$ cat src/rtl/qed_misr_pkg.sv
// Shared types and default constants for the MCU boundary MISR compactors.
package qed_misr_pkg;

    typedef enum logic [1:0] {
        IDLE,
        RUN,
        DONE
    } misr_state_t;

    // Defaults for the MCU input-side (101-bit) and output-side (93-bit) instances.
    localparam logic [100:0] POLY_W101 = 101'h5;
    localparam logic [100:0] SEED_W101 = '0;
    localparam logic [92:0]  POLY_W93  = 93'h5;
    localparam logic [92:0]  SEED_W93  = '0;

endpackage

$ cat src/rtl/misr_lane.sv
// One MISR lane: shift-left with polynomial feedback on MSB, XOR-folding the lane data.
module misr_lane #(
    parameter int unsigned      SIG_W = 101,
    parameter logic [SIG_W-1:0] POLY  = SIG_W'(5),
    parameter logic [SIG_W-1:0] SEED  = '0
) (
    input  logic             clk,
    input  logic             rst,
    input  logic             load_seed,
    input  logic             upd,
    input  logic [SIG_W-1:0] data,
    output logic [SIG_W-1:0] sig
);

    logic [SIG_W-1:0] sig_d;

    always_comb begin
        sig_d = sig;
        if (load_seed) begin
            sig_d = SEED;
        end else if (upd) begin
            sig_d = {sig[SIG_W-2:0], 1'b0} ^ (sig[SIG_W-1] ? POLY : '0) ^ data;
        end
    end

    always_ff @(posedge clk or negedge rst) begin
        if (!rst) begin
            sig <= SEED;
        end else begin
            sig <= sig_d;
        end
    end

endmodule

$ cat src/rtl/mcu_misr_compactor.sv
// Multi-lane MISR compactor: window FSM and cycle counter driving NUM_CH misr_lane instances.
module mcu_misr_compactor
    import qed_misr_pkg::*;
#(
    parameter int unsigned      NUM_CH = 8,
    parameter int unsigned      SIG_W  = 101,
    parameter logic [SIG_W-1:0] POLY   = SIG_W'(POLY_W101),
    parameter logic [SIG_W-1:0] SEED   = SIG_W'(SEED_W101),
    parameter int unsigned      WINDOW = 124
) (
    input  logic                            clk,
    input  logic                            rst,
    input  logic                            misr_reset,
    input  logic [NUM_CH-1:0]               ch_en,
    input  logic                            data_vld,
    input  logic [NUM_CH*SIG_W-1:0]         data_in,
    output logic [NUM_CH*SIG_W-1:0]         sig_out,
    output logic                            sig_done,
    output logic                            busy,
    output logic [$clog2(WINDOW+1)-1:0]     cycle_cnt
);

    localparam int unsigned CNT_W = $clog2(WINDOW + 1);

    misr_state_t      state_q, state_d;
    logic [CNT_W-1:0] cnt_q, cnt_d;
    logic             load_seed;
    logic             upd_run;

    always_comb begin
        state_d   = state_q;
        cnt_d     = cnt_q;
        load_seed = 1'b0;
        upd_run   = 1'b0;
        if (misr_reset) begin
            // Restart beats everything, including the last RUN cycle.
            state_d   = RUN;
            cnt_d     = '0;
            load_seed = 1'b1;
        end else begin
            case (state_q)
                IDLE: ;
                RUN: begin
                    upd_run = data_vld;
                    if (cnt_q == CNT_W'(WINDOW - 1)) begin
                        state_d = DONE;
                        cnt_d   = CNT_W'(WINDOW);
                    end else begin
                        cnt_d = cnt_q + 1'b1;
                    end
                end
                DONE: ;
                default: state_d = IDLE;
            endcase
        end
    end

    always_ff @(posedge clk or negedge rst) begin
        if (!rst) begin
            state_q <= IDLE;
            cnt_q   <= '0;
        end else begin
            state_q <= state_d;
            cnt_q   <= cnt_d;
        end
    end

    assign sig_done  = (state_q == DONE);
    assign busy      = (state_q == RUN);
    assign cycle_cnt = cnt_q;

    for (genvar i = 0; i < NUM_CH; i++) begin : g_lane
        misr_lane #(
            .SIG_W (SIG_W),
            .POLY  (POLY),
            .SEED  (SEED)
        ) u_lane (
            .clk       (clk),
            .rst       (rst),
            .load_seed (load_seed),
            .upd       (upd_run & ch_en[i]),
            .data      (data_in[i*SIG_W +: SIG_W]),
            .sig       (sig_out[i*SIG_W +: SIG_W])
        );
    end

endmodule

$ cat config.mk
export PLATFORM = asap7
export DESIGN_NAME = mcu_misr_compactor
export DESIGN_NICKNAME = d
export VERILOG_FILES = /design/src/rtl/qed_misr_pkg.sv /design/src/rtl/misr_lane.sv /design/src/rtl/mcu_misr_compactor.sv
export SDC_FILE = /design/constraint.sdc
export NUM_CORES = 1
export LEC_CHECK = 0
export ABC_CLOCK_PERIOD_IN_PS = 570
export BUFFER_PORTS_ARGS = -buffer_cell BUFx3_ASAP7_75t_R
export CAP_MARGIN = 20
export CORE_AREA = 1 1 54.6 54.8
export CORNER = TC
export DETAILED_ROUTE_END_ITERATION = 10
export DIE_AREA = 0 0 55.6 55.8
export PLACE_DENSITY_LB_ADDON = 0.25
export SLEW_MARGIN = 10
export SYNTH_ARGS = -nofsm -noshare
export SYNTH_HDL_FRONTEND = slang
export SYNTH_SLANG_ARGS = --single-unit
export TNS_END_PERCENT = 10
$ cat constraint.sdc
# times in ps, capacitances in fF
create_clock -name clk -period 570 [get_ports clk]
set_clock_uncertainty 15 [all_clocks]
set_input_delay 171 -clock clk [delete_from_list [all_inputs] [get_ports clk]]
set_output_delay 171 -clock clk [all_outputs]
set_load 3 [all_outputs]
==> metrics.yaml, run 1 <==
place:
  port_buffers: 1636
  dp_hpwl_um: 23660
  gp_congestion: 0.6428
  placed_cells: 7255
cts:
  cts_max_level: 2
  cts_root_buf: "BUFx16f"
  cts_buffer_depth: 3
  ctsResizeCount: 0
  insertion_delay_ps: 101
  cts_sinks: 817
  holdBufCountCts: 0
  clk_transition_reported_paths_ps: 16
  cts_buffers: 51
  cts_setup_buffers: 0
  cts_tree: "done"
finish:
  layout-drive-gt1-share_pct: 48.20
  layout_common_cells: "1672 x BUFx3, 822 x INVx1, 817 x DFFASRHQNx1, 817 x TIEHIx1, 618 x XNOR2x2"
  area_growth_pct: 31.74
  finish.net_count: 7538
  layoutNonFillerInstCount: 7355
  antenna_cells: 0
  mostFrequentLayoutCell: "BUFx3"
  fin_util_pct: 30.89
routing:
  vias: 53380
  dr_wl_m4_um: 4578
  wl_um: 28680
  drc: 0
  vias_per_cell: 7.257
  drt_iter0_drc: 1150
  drt-m2-wl_um: 10050
  wire_per_inst_um: 3.899
  drtPass1Iterations: 7
  ant_nets: 0
  wl_m3_um: 11020
timing:
  tns_ps: 0
  max_freq_mhz: 2068
  slew_headroom_pct: 11.51
  period_minus_slack_ps: 483.6
  hold_viol: 0
  fin_crit_sh_pct: 84.85
  rsz0062_at_grt: "no"
  slew_viol_final: 0
  setup_violations: 0
  tightest_slew_ps: 283.2
grt:
  gr-usage-m4_pct: 7.277
  grtUsagem3_pct: 17.07
  grt_pass1_vias: 45660
  grt_busiest_layer: "M2"
  grt_max_degree: 171
  grt_overflow: 0
  grtUsageTotal_pct: 10.56
  use_m2_pct: 22.61
  grt_pass1_wl_um: 37420
pwr:
  p_leak_nw: 687.6
  vdd_drop_max_mv: 2.946
  power_density_mw_per_mm2: 5038
critical_path:
  critPathMaxFanout: 91
  crit_arrival_ps: 543
  worstPathRequired_ps: 629
  path_class: "input port to flip-flop"
  endpoint_kind: "flip-flop"
  critPathLaunchType: "input port"
floorplanning:
  dieArea_mm2: 0.003102
  die_height_um: 55.80
  rows: 198
  core_region_area_mm2: 0.002864
  die_w_um: 55.60
  initial_core_util_pct: 23.45
  num_io_pins: 1637
synthesis:
  ys_seq_area_share_pct: 46.12
  ys_seq_elements: 817
  synthesis.area_um2: 671.5
  ys_warn_count: 1
  avgSynthCellArea_um2: 0.1527
  syn_inst: 4396
  ys_types: 26
job:
  drv_cap: 0
worst_hold_path:
  hold_class: "flip-flop to flip-flop"
outcome:
  outcome: "finished, final reports clean"
-- critical path: stages --
cell and delay (ps):
BUFx5 26, BUFx3 49, BUFx10 40, BUFx24 28, BUFx24 55, OR3x1 64
OAI21x1 10
-- through the flow --
step / hold WS, ps / power [mW] / cell area [µm²] / setup slack, ps
6_report: 46.66 / 4.457 / 884.6 / 86.37
5_1_grt: 40.86 / 4.587 / 884.6 / 69.68
4_1_cts: 34.90 / 4.472 / 882.1 / 74.73
3_5_place_dp: 47.16 / 2.779 / 854.0 / 83.42
3_3_place_gp: 46.42 / 2.777 / 854.0 / 83.41
2_1_floorplan: 44.83 / 2.246 / 707.2 / 186.5
-- worst paths after layout --
path	from	to	slack, ps	cells after the start
min reg2reg	g_lane[1].u_lane.sig[64]	g_lane[1].u_lane.sig[64]	47	1
max	misr_reset	g_lane[1].u_lane.sig[72]	86	7
max reg2reg	state_q[0]	g_lane[3].u_lane.sig[96]	135	4
min	g_lane[1].u_lane.sig[64]	g_lane[1].u_lane.sig[64]	47	1
min in group asynchronous	rst	g_lane[3].u_lane.sig[46]	53	1
max in group asynchronous	rst	g_lane[5].u_lane.sig[78]	187	4
-- metal layers --
| metal | up-vias | part of all wire, % |
|---|---|---|
| M4 | 1207 | 16 |
| M3 | 4257 | 38 |
| M7 | - | 0 |
| M2 | 30280 | 35 |
| M1 | 17610 | - |
| M6 | 4 | 0.066 |
| M5 | 20 | 10 |
-- registers in the layout, indices dropped and copies added, names as in the netlist --
| name | cells |
|---|---|
| cycle_cnt | 7 |
| g_lane.u_lane.sig | 808 |
| state_q | 2 |
-- Yosys cell counts (all sizes together) --
library cell | n | area share, %
AND2 | 4 | 0.052
AND3 | 12 | 0.16
AO21 | 4 | 0.052
BUF | 275 | 3.7
DFFASRHQN | 817 | 46
INV | 825 | 5.4
NAND2 | 605 | 7.9
NOR2 | 6 | 0.078
NOR3 | 1 | 0.024
OA21 | 1 | 0.015
OA211 | 600 | 10
OA31 | 2 | 0.065
OAI21 | 203 | 3.5
OR2 | 6 | 0.078
OR3 | 206 | 2.7
OR4 | 2 | 0.030
OR5 | 8 | 0.14
TIEHI | 1 | 0.0065
XNOR2 | 618 | 15
XOR2 | 200 | 4.8
-- kinds of logic (layout without fill, tap and decap cells) --
group	Yosys count	after routing	share of synthesized area [%]
flops	817	817	46.12
xor+xnor	818	818	19.54
simple gates	850	850	11.12
buf+inv	1100	2647	9.128
other cells	1	817	0.006514
compound gates	810	810	14.08
-- where the power goes --
part | total [mW] | internal, mW | switching, mW | leakage [nW]
Clock | 1.70 | 1.01 | 0.687 | 42.9
Sequential | 1.43 | 1.26 | 0.171 | 124
Combinational | 1.33 | 0.704 | 0.621 | 521
Total | 4.46 | 2.98 | 1.48 | 688
-- layout make-up --
type                    count  area, µm²
multi-input cells        2478      300.5
repair buffers           1728      157.0
tie cells                 817      35.74
clock buffers              77      25.62
well taps                 596      17.38
flip-flops and latches    817      309.7
fillers                 13300       1979
inverters                 825      36.17
clock inverters            17      2.566
No activity file was read; power rests on OpenSTA's default activity.
==> run 2: changes to the inputs <==
--- a/config.mk
+++ b/config.mk
@@ -5,13 +5,13 @@
 export SDC_FILE = /design/constraint.sdc
 export NUM_CORES = 1
 export LEC_CHECK = 0
-export ABC_CLOCK_PERIOD_IN_PS = 570
+export ABC_CLOCK_PERIOD_IN_PS = 400
 export BUFFER_PORTS_ARGS = -buffer_cell BUFx3_ASAP7_75t_R
 export CAP_MARGIN = 20
-export CORE_AREA = 1 1 54.6 54.8
+export CORE_AREA = 1 1 54.5 54.7
 export CORNER = TC
 export DETAILED_ROUTE_END_ITERATION = 10
-export DIE_AREA = 0 0 55.6 55.8
+export DIE_AREA = 0 0 55.5 55.7
 export PLACE_DENSITY_LB_ADDON = 0.25
 export SLEW_MARGIN = 10
 export SYNTH_ARGS = -nofsm -noshare
==> constraint.sdc (replaced) <==
# times in ps, capacitances in fF
create_clock -name clk -period 400 [get_ports clk]
set_clock_uncertainty 15 [all_clocks]
set_input_delay 120 -clock clk [delete_from_list [all_inputs] [get_ports clk]]
set_output_delay 120 -clock clk [all_outputs]
set_load 3 [all_outputs]
==> metrics.yaml, run 2 (synthesized netlist as in run 1, its figures left out) <==
outcome:
  outcome: "finished, final reports clean"
pwr:
  p_leak_nw: 693.9
  p_comb_share_pct: 29.9
  vdd_drop_max_mv: 3.816
  p_int_mw: 4.240
  power_density_mw_per_mm2: 7148
  pwr-share-clk_pct: 37.9
  p_seq_share_pct: 32.2
  p_sw_mw: 2.105
  swShare_pct: 33.18
timing:
  setup_violations: 0
  period_minus_slack_ps: 383.0
  hold_ws_ps: 26.05
  max_freq_mhz: 2611
  rsz0062_at_grt: "no"
  fin_crit_sh_pct: 95.76
  hold_viol: 0
  setup_ws_ps: 16.97
  slew_headroom_pct: 26.94
  slew_viol_final: 0
  tightest_slew_ps: 233.8
routing:
  wire_per_inst_um: 3.886
  ant_nets: 0
  wl_m3_um: 11400
  drt_iter0_drc: 1420
  wl_um: 28740
  drt-m2-wl_um: 10220
  dr_wl_m4_um: 4403
  vias: 53580
  drc: 0
  drtPass1Iterations: 4
  vias_per_cell: 7.247
place:
  placed_area_um2: 858.1
  gp_congestion: 0.6830
  place_ws_ps: -0.3353
  dp_hpwl_um: 23930
  port_buffers: 1636
critical_path:
  crit_arrival_ps: 248
  reg2reg_depth: 7
  critPathMaxFanout: 3
  critPathLaunchType: "flip-flop"
  path_class: "flip-flop to output pin"
  reg2reg_from: "state_q[1]"
  critical_path.startpoint: "g_lane[0].u_lane.sig[74]"
  endpoint_kind: "output pin"
  worstPathRequired_ps: 265
cts:
  insertion_delay_ps: 114
  cts_max_level: 2
  clk_transition_reported_paths_ps: 18
  cts_buffers: 51
  cts_sinks: 817
  cts_root_buf: "BUFx16f"
  cts_tree: "done"
  cts_buffer_depth: 3
finish:
  finish.net_count: 7580
  finalInstanceArea_um2: 887.8
  n_fill_cell: 13250
  largest_register_ffs: 808
  top_register: "g_lane.u_lane.sig"
  mostFrequentLayoutCell: "BUFx3"
  layout-drive-gt1-share_pct: 48.72
  antenna_cells: 0
  layout_common_cells: "1700 x BUFx3, 817 x DFFASRHQNx1, 817 x TIEHIx1"
  area_growth_pct: 32.21
grt:
  grt_pass1_wl_um: 37640
  grt_pass1_vias: 46440
  grt_overflow: 0
  grt_max_degree: 140
  grtUsageTotal_pct: 10.64
floorplanning:
  core_region_area_mm2: 0.002858
  initial_core_util_pct: 23.50
  rows: 198
  num_io_pins: 1637
  die_height_um: 55.70
  dieArea_mm2: 0.003091
  die_w_um: 55.50
worst_hold_path:
  hold_class: "input port to asynchronous set/reset pin"
job:
  drv_cap: 0
run 2: final timing paths:
kind	slack (ps)	end
worst min-delay path	26	g_lane[3].u_lane.sig[24]
max in group asynchronous	69	g_lane[1].u_lane.sig[14]
worst max register to register	32	g_lane[4].u_lane.sig[49]
worst max-delay path	17	sig_out[74]
min in group clk	37	g_lane[1].u_lane.sig[74]
worst min register to register	47	g_lane[2].u_lane.sig[22]
run 2: repair_timing:
item	in CTS	in global routing
hold buffers	1	0
cloned	0	0
setup endpoints to repair	16	2
endpoints found under the hold margin	13	0
resized for setup	19	1
setup buffers	1	3
run 2: critical path, stage by stage (launching register included):
cell	delay [ps]
DFFASRHQNx1	73
INVx1	31
BUFx3	29
run 2: power by group through the flow:
stage	sequential [mW]	combinational (mW)	clock (mW)
finish	2.05	1.90	2.40
global route	2.06	1.98	2.50
CTS	2.04	1.90	2.43
detailed placement	2.08	1.89	0
global placement	2.08	1.89	0
floorplan	2.03	1.17	0
run 2: cell type report:
cell class | instances | area, µm² | area share [%]
clock buffer | 76 | 25.53 | 2.876
clock inverter | 15 | 1.968 | 0.2217
inverter | 825 | 36.39 | 4.099
multi-input combinational | 2478 | 300.5 | 33.85
sequential | 817 | 309.7 | 34.89
tap | 596 | 17.38 | 1.958
tie | 817 | 35.74 | 4.025
timing repair buffer | 1770 | 160.5 | 18.08
run 2: metrics by stage:
stage,util [%],cells,setup TNS [ps],power (mW)
CTS,31.01,7388,-8.615,6.374
floorplan,-,5212,0,3.200
global route,31.06,7394,0,6.536
detailed placement,30.02,7295,-0.4806,3.973
global placement,30.02,7295,0,3.970
finish,31.06,7394,0,6.346
run 2: layer usage:
metal	GRT usage, %	part of all wire [%]	up-vias
M1	-	-	17690
M2	22.88	36	30480
M3	17.82	40	4214
M4	7.054	15	1162
M5	5.529	9.3	32
M6	0.09268	0.12	6
M7	0	0.014	-
==> run 3: changes to the inputs <==
--- a/config.mk
+++ b/config.mk
@@ -5,13 +5,14 @@
 export SDC_FILE = /design/constraint.sdc
 export NUM_CORES = 1
 export LEC_CHECK = 0
+export ABC_AREA = 1
 export ABC_CLOCK_PERIOD_IN_PS = 400
 export BUFFER_PORTS_ARGS = -buffer_cell BUFx3_ASAP7_75t_R
 export CAP_MARGIN = 20
-export CORE_AREA = 1 1 54.5 54.7
+export CORE_AREA = 1 1 55.3 55.5
 export CORNER = TC
 export DETAILED_ROUTE_END_ITERATION = 10
-export DIE_AREA = 0 0 55.5 55.7
+export DIE_AREA = 0 0 56.3 56.5
 export PLACE_DENSITY_LB_ADDON = 0.25
 export SLEW_MARGIN = 10
 export SYNTH_ARGS = -nofsm -noshare
==> metrics.yaml, run 3 <==
routing:
  vias_per_cell: 6.859
  drt_iter0_drc: 808
  wire_per_inst_um: 3.684
  ant_nets: 0
  drtPass1Iterations: 4
  vias: 53510
  drc: 0
  wl_um: 28740
finish:
  largest_register_ffs: 808
  layoutNonFillerInstCount: 7801
  top_register: "g_lane.u_lane.sig"
  area_growth_pct: 32.85
  layout_common_cells: "1691 x BUFx3, 1014 x OAI21x1, 817 x DFFASRHQNx1, 817 x TIEHIx1, 751 x NAND2x1"
  mostFrequentLayoutCell: "BUFx3"
  finalInstanceArea_um2: 919.2
  antenna_cells: 0
  finish.net_count: 7973
  layout-drive-gt1-share_pct: 39.24
  fin_util_pct: 31.21
pwr:
  power_density_mw_per_mm2: 7128
  p_comb_share_pct: 31.5
  pwr-share-clk_pct: 37.5
  p_seq_share_pct: 31.1
  swShare_pct: 35.32
  p_sw_mw: 2.314
  total_power_mw: 6.552
  vdd_drop_max_mv: 5.942
  p_leak_nw: 730.2
  p_int_mw: 4.237
critical_path:
  max_stage_delay_ps: 73
  path_class: "flip-flop to output pin"
  critPathLaunchType: "flip-flop"
  reg2reg_from: "state_q[0]"
  worstPathRequired_ps: 265
  endpoint_kind: "output pin"
  critPathMaxFanout: 3
  critical_path.slowest_cell: "DFFASRHQNx1"
  r2r_slack_ps: 24
  crit_chain: "INVx1, BUFx3"
  reg2reg_depth: 8
  r2r_end: "g_lane[4].u_lane.sig[0]"
  crit_arrival_ps: 247
floorplanning:
  initial_core_util_pct: 23.49
  die_height_um: 56.50
  dieArea_mm2: 0.003181
  die_w_um: 56.30
  core_region_area_mm2: 0.002945
  rows: 201
  num_io_pins: 1637
synthesis:
  synthTopCellsByArea: "DFFASRHQNx1 45%, OAI21x1 17%, XNOR2x2 14%"
  synthesis.area_um2: 691.9
  synth.most_common_cell: "OAI21x1"
  ys_seq_area_share_pct: 44.76
  synth_largest_area_cell: "DFFASRHQNx1"
  ys_seq_elements: 817
  ys_warn_count: 1
  ys_types: 26
  avgSynthCellArea_um2: 0.1528
  async_reset_ff_share_pct: 100.0
  synth_common_cells: "1014 x OAI21x1, 822 x INVx1, 817 x DFFASRHQNx1, 751 x NAND2x1, 603 x XNOR2x2"
  synth.top_cell.area_share_pct: 44.76
  syn_inst: 4529
  ys.flop_type: "DFFASRHQNx1"
grt:
  grt_max_degree: 74
  grt_overflow: 0
  grtUsageTotal_pct: 10.48
  grt_pass1_wl_um: 38270
  grt_pass1_vias: 47330
place:
  place_ws_ps: -15.04
  port_buffers: 1636
  placed_cells: 7528
  placed_area_um2: 875.3
  gp_congestion: 0.6944
  dp_hpwl_um: 24400
cts:
  cts_sinks: 817
  cts_max_level: 2
  cts_tree: "done"
  cts_buffer_depth: 3
  insertion_delay_ps: 114
  cts_buffers: 52
  clk_transition_reported_paths_ps: 19
  cts_root_buf: "BUFx16f"
timing:
  tns_ps: 0
  slew_headroom_pct: 13.66
  setup_ws_ps: 18.37
  rsz0062_at_grt: "no"
  setup_violations: 0
  period_minus_slack_ps: 381.6
  fin_crit_sh_pct: 95.41
  max_freq_mhz: 2620
  hold_ws_ps: 25.86
  hold_viol: 0
  tightest_slew_ps: 276.3
  slew_viol_final: 0
worst_hold_path:
  hold_class: "input port to flip-flop"
  holdPathStages: 3
  holdPathEnd: "g_lane[1].u_lane.sig[89]"
  holdCritStartpoint: "data_in[190]"
outcome:
  outcome: "finished, final reports clean"
job:
  drv_cap: 0
==> run 3: cell types whose count changed after synthesis, sizes merged, moves of 15 or more <==
| cell | before | now |
|---|---|---|
| BUF | 275 | 200 |
| OA211 | 600 | 1 |
| OR3 | 206 | 1 |
| AO21 | 4 | 208 |
| NAND2 | 605 | 819 |
| XOR2 | 200 | 10 |
| OAI21 | 203 | 1014 |
| XNOR2 | 618 | 603 |
==> run 3: logic make-up (layout without fill, tap and decap cells) <==
kind of cell / after synthesis / in the layout / synth area share, %
AO/OA/AOI/OAI: 1234 / 1234 / 19.93
buffers and inverters: 1023 / 2874 / 9.832
AND/OR/NAND/NOR: 841 / 841 / 11.26
flip-flops: 817 / 817 / 44.76
XOR/XNOR: 613 / 613 / 14.21
other: 1 / 817 / 0.006322
==> run 3: how the worst max path moves through the flow <==
stage / from / endpoint / slack, ps
CTS: g_lane[5].u_lane.sig[50] / sig_out[555] / -9
global route: state_q[0] / g_lane[4].u_lane.sig[0] / 2
floorplan: misr_reset / g_lane[1].u_lane.sig[97] / 69
global placement: misr_reset / g_lane[4].u_lane.sig[97] / -13
detailed placement: misr_reset / g_lane[4].u_lane.sig[99] / -15
finish: g_lane[5].u_lane.sig[62] / sig_out[567] / 18
==> run 3: power by group through the flow <==
| stage | combinational, mW | clock, mW | sequential (mW) |
|---|---|---|---|
| finish | 2.06 | 2.45 | 2.03 |
| global route | 2.16 | 2.57 | 2.05 |
| CTS | 2.08 | 2.49 | 2.04 |
| detailed placement | 2.03 | 0 | 2.07 |
| global placement | 2.03 | 0 | 2.07 |
| floorplan | 1.28 | 0 | 2.03 |
==> run 3: worst max-delay path, delay by kind of cell (launching register included) <==
family,cells,cell delay (ps)
buf+inv,2,70
flops,1,73
==> run 3: repair_timing <==
| action | CTS | global route |
|---|---|---|
| setup buffers | 10 | 3 |
| endpoints found under the setup margin | 77 | 23 |
| pin swaps | 0 | 2 |
| hold endpoints to repair | 126 | 0 |
| gates resized for setup | 92 | 0 |
| hold buffers | 163 | 0 |
| cloned | 0 | 0 |
==> run 3: per-layer routing <==
layer / routed length (µm) / track usage, % / part of all wire (%)
M3: 12620 / 19.40 / 44
M6: 32 / 0.1116 / 0.11
M4: 4155 / 6.450 / 14
M7: 0 / 0 / 0
M5: 2244 / 4.735 / 7.8
M2: 9691 / 21.38 / 34
==> run 3: layout make-up <==
type,count,area [µm²]
multi-input cells,2688,314.2
clock buffers,74,25.75
flip-flops and latches,817,309.7
clock inverters,23,3.120
fillers,13860,2026
tie cells,817,35.74
inverters,823,37.12
well taps,605,17.64
repair buffers,1954,175.8
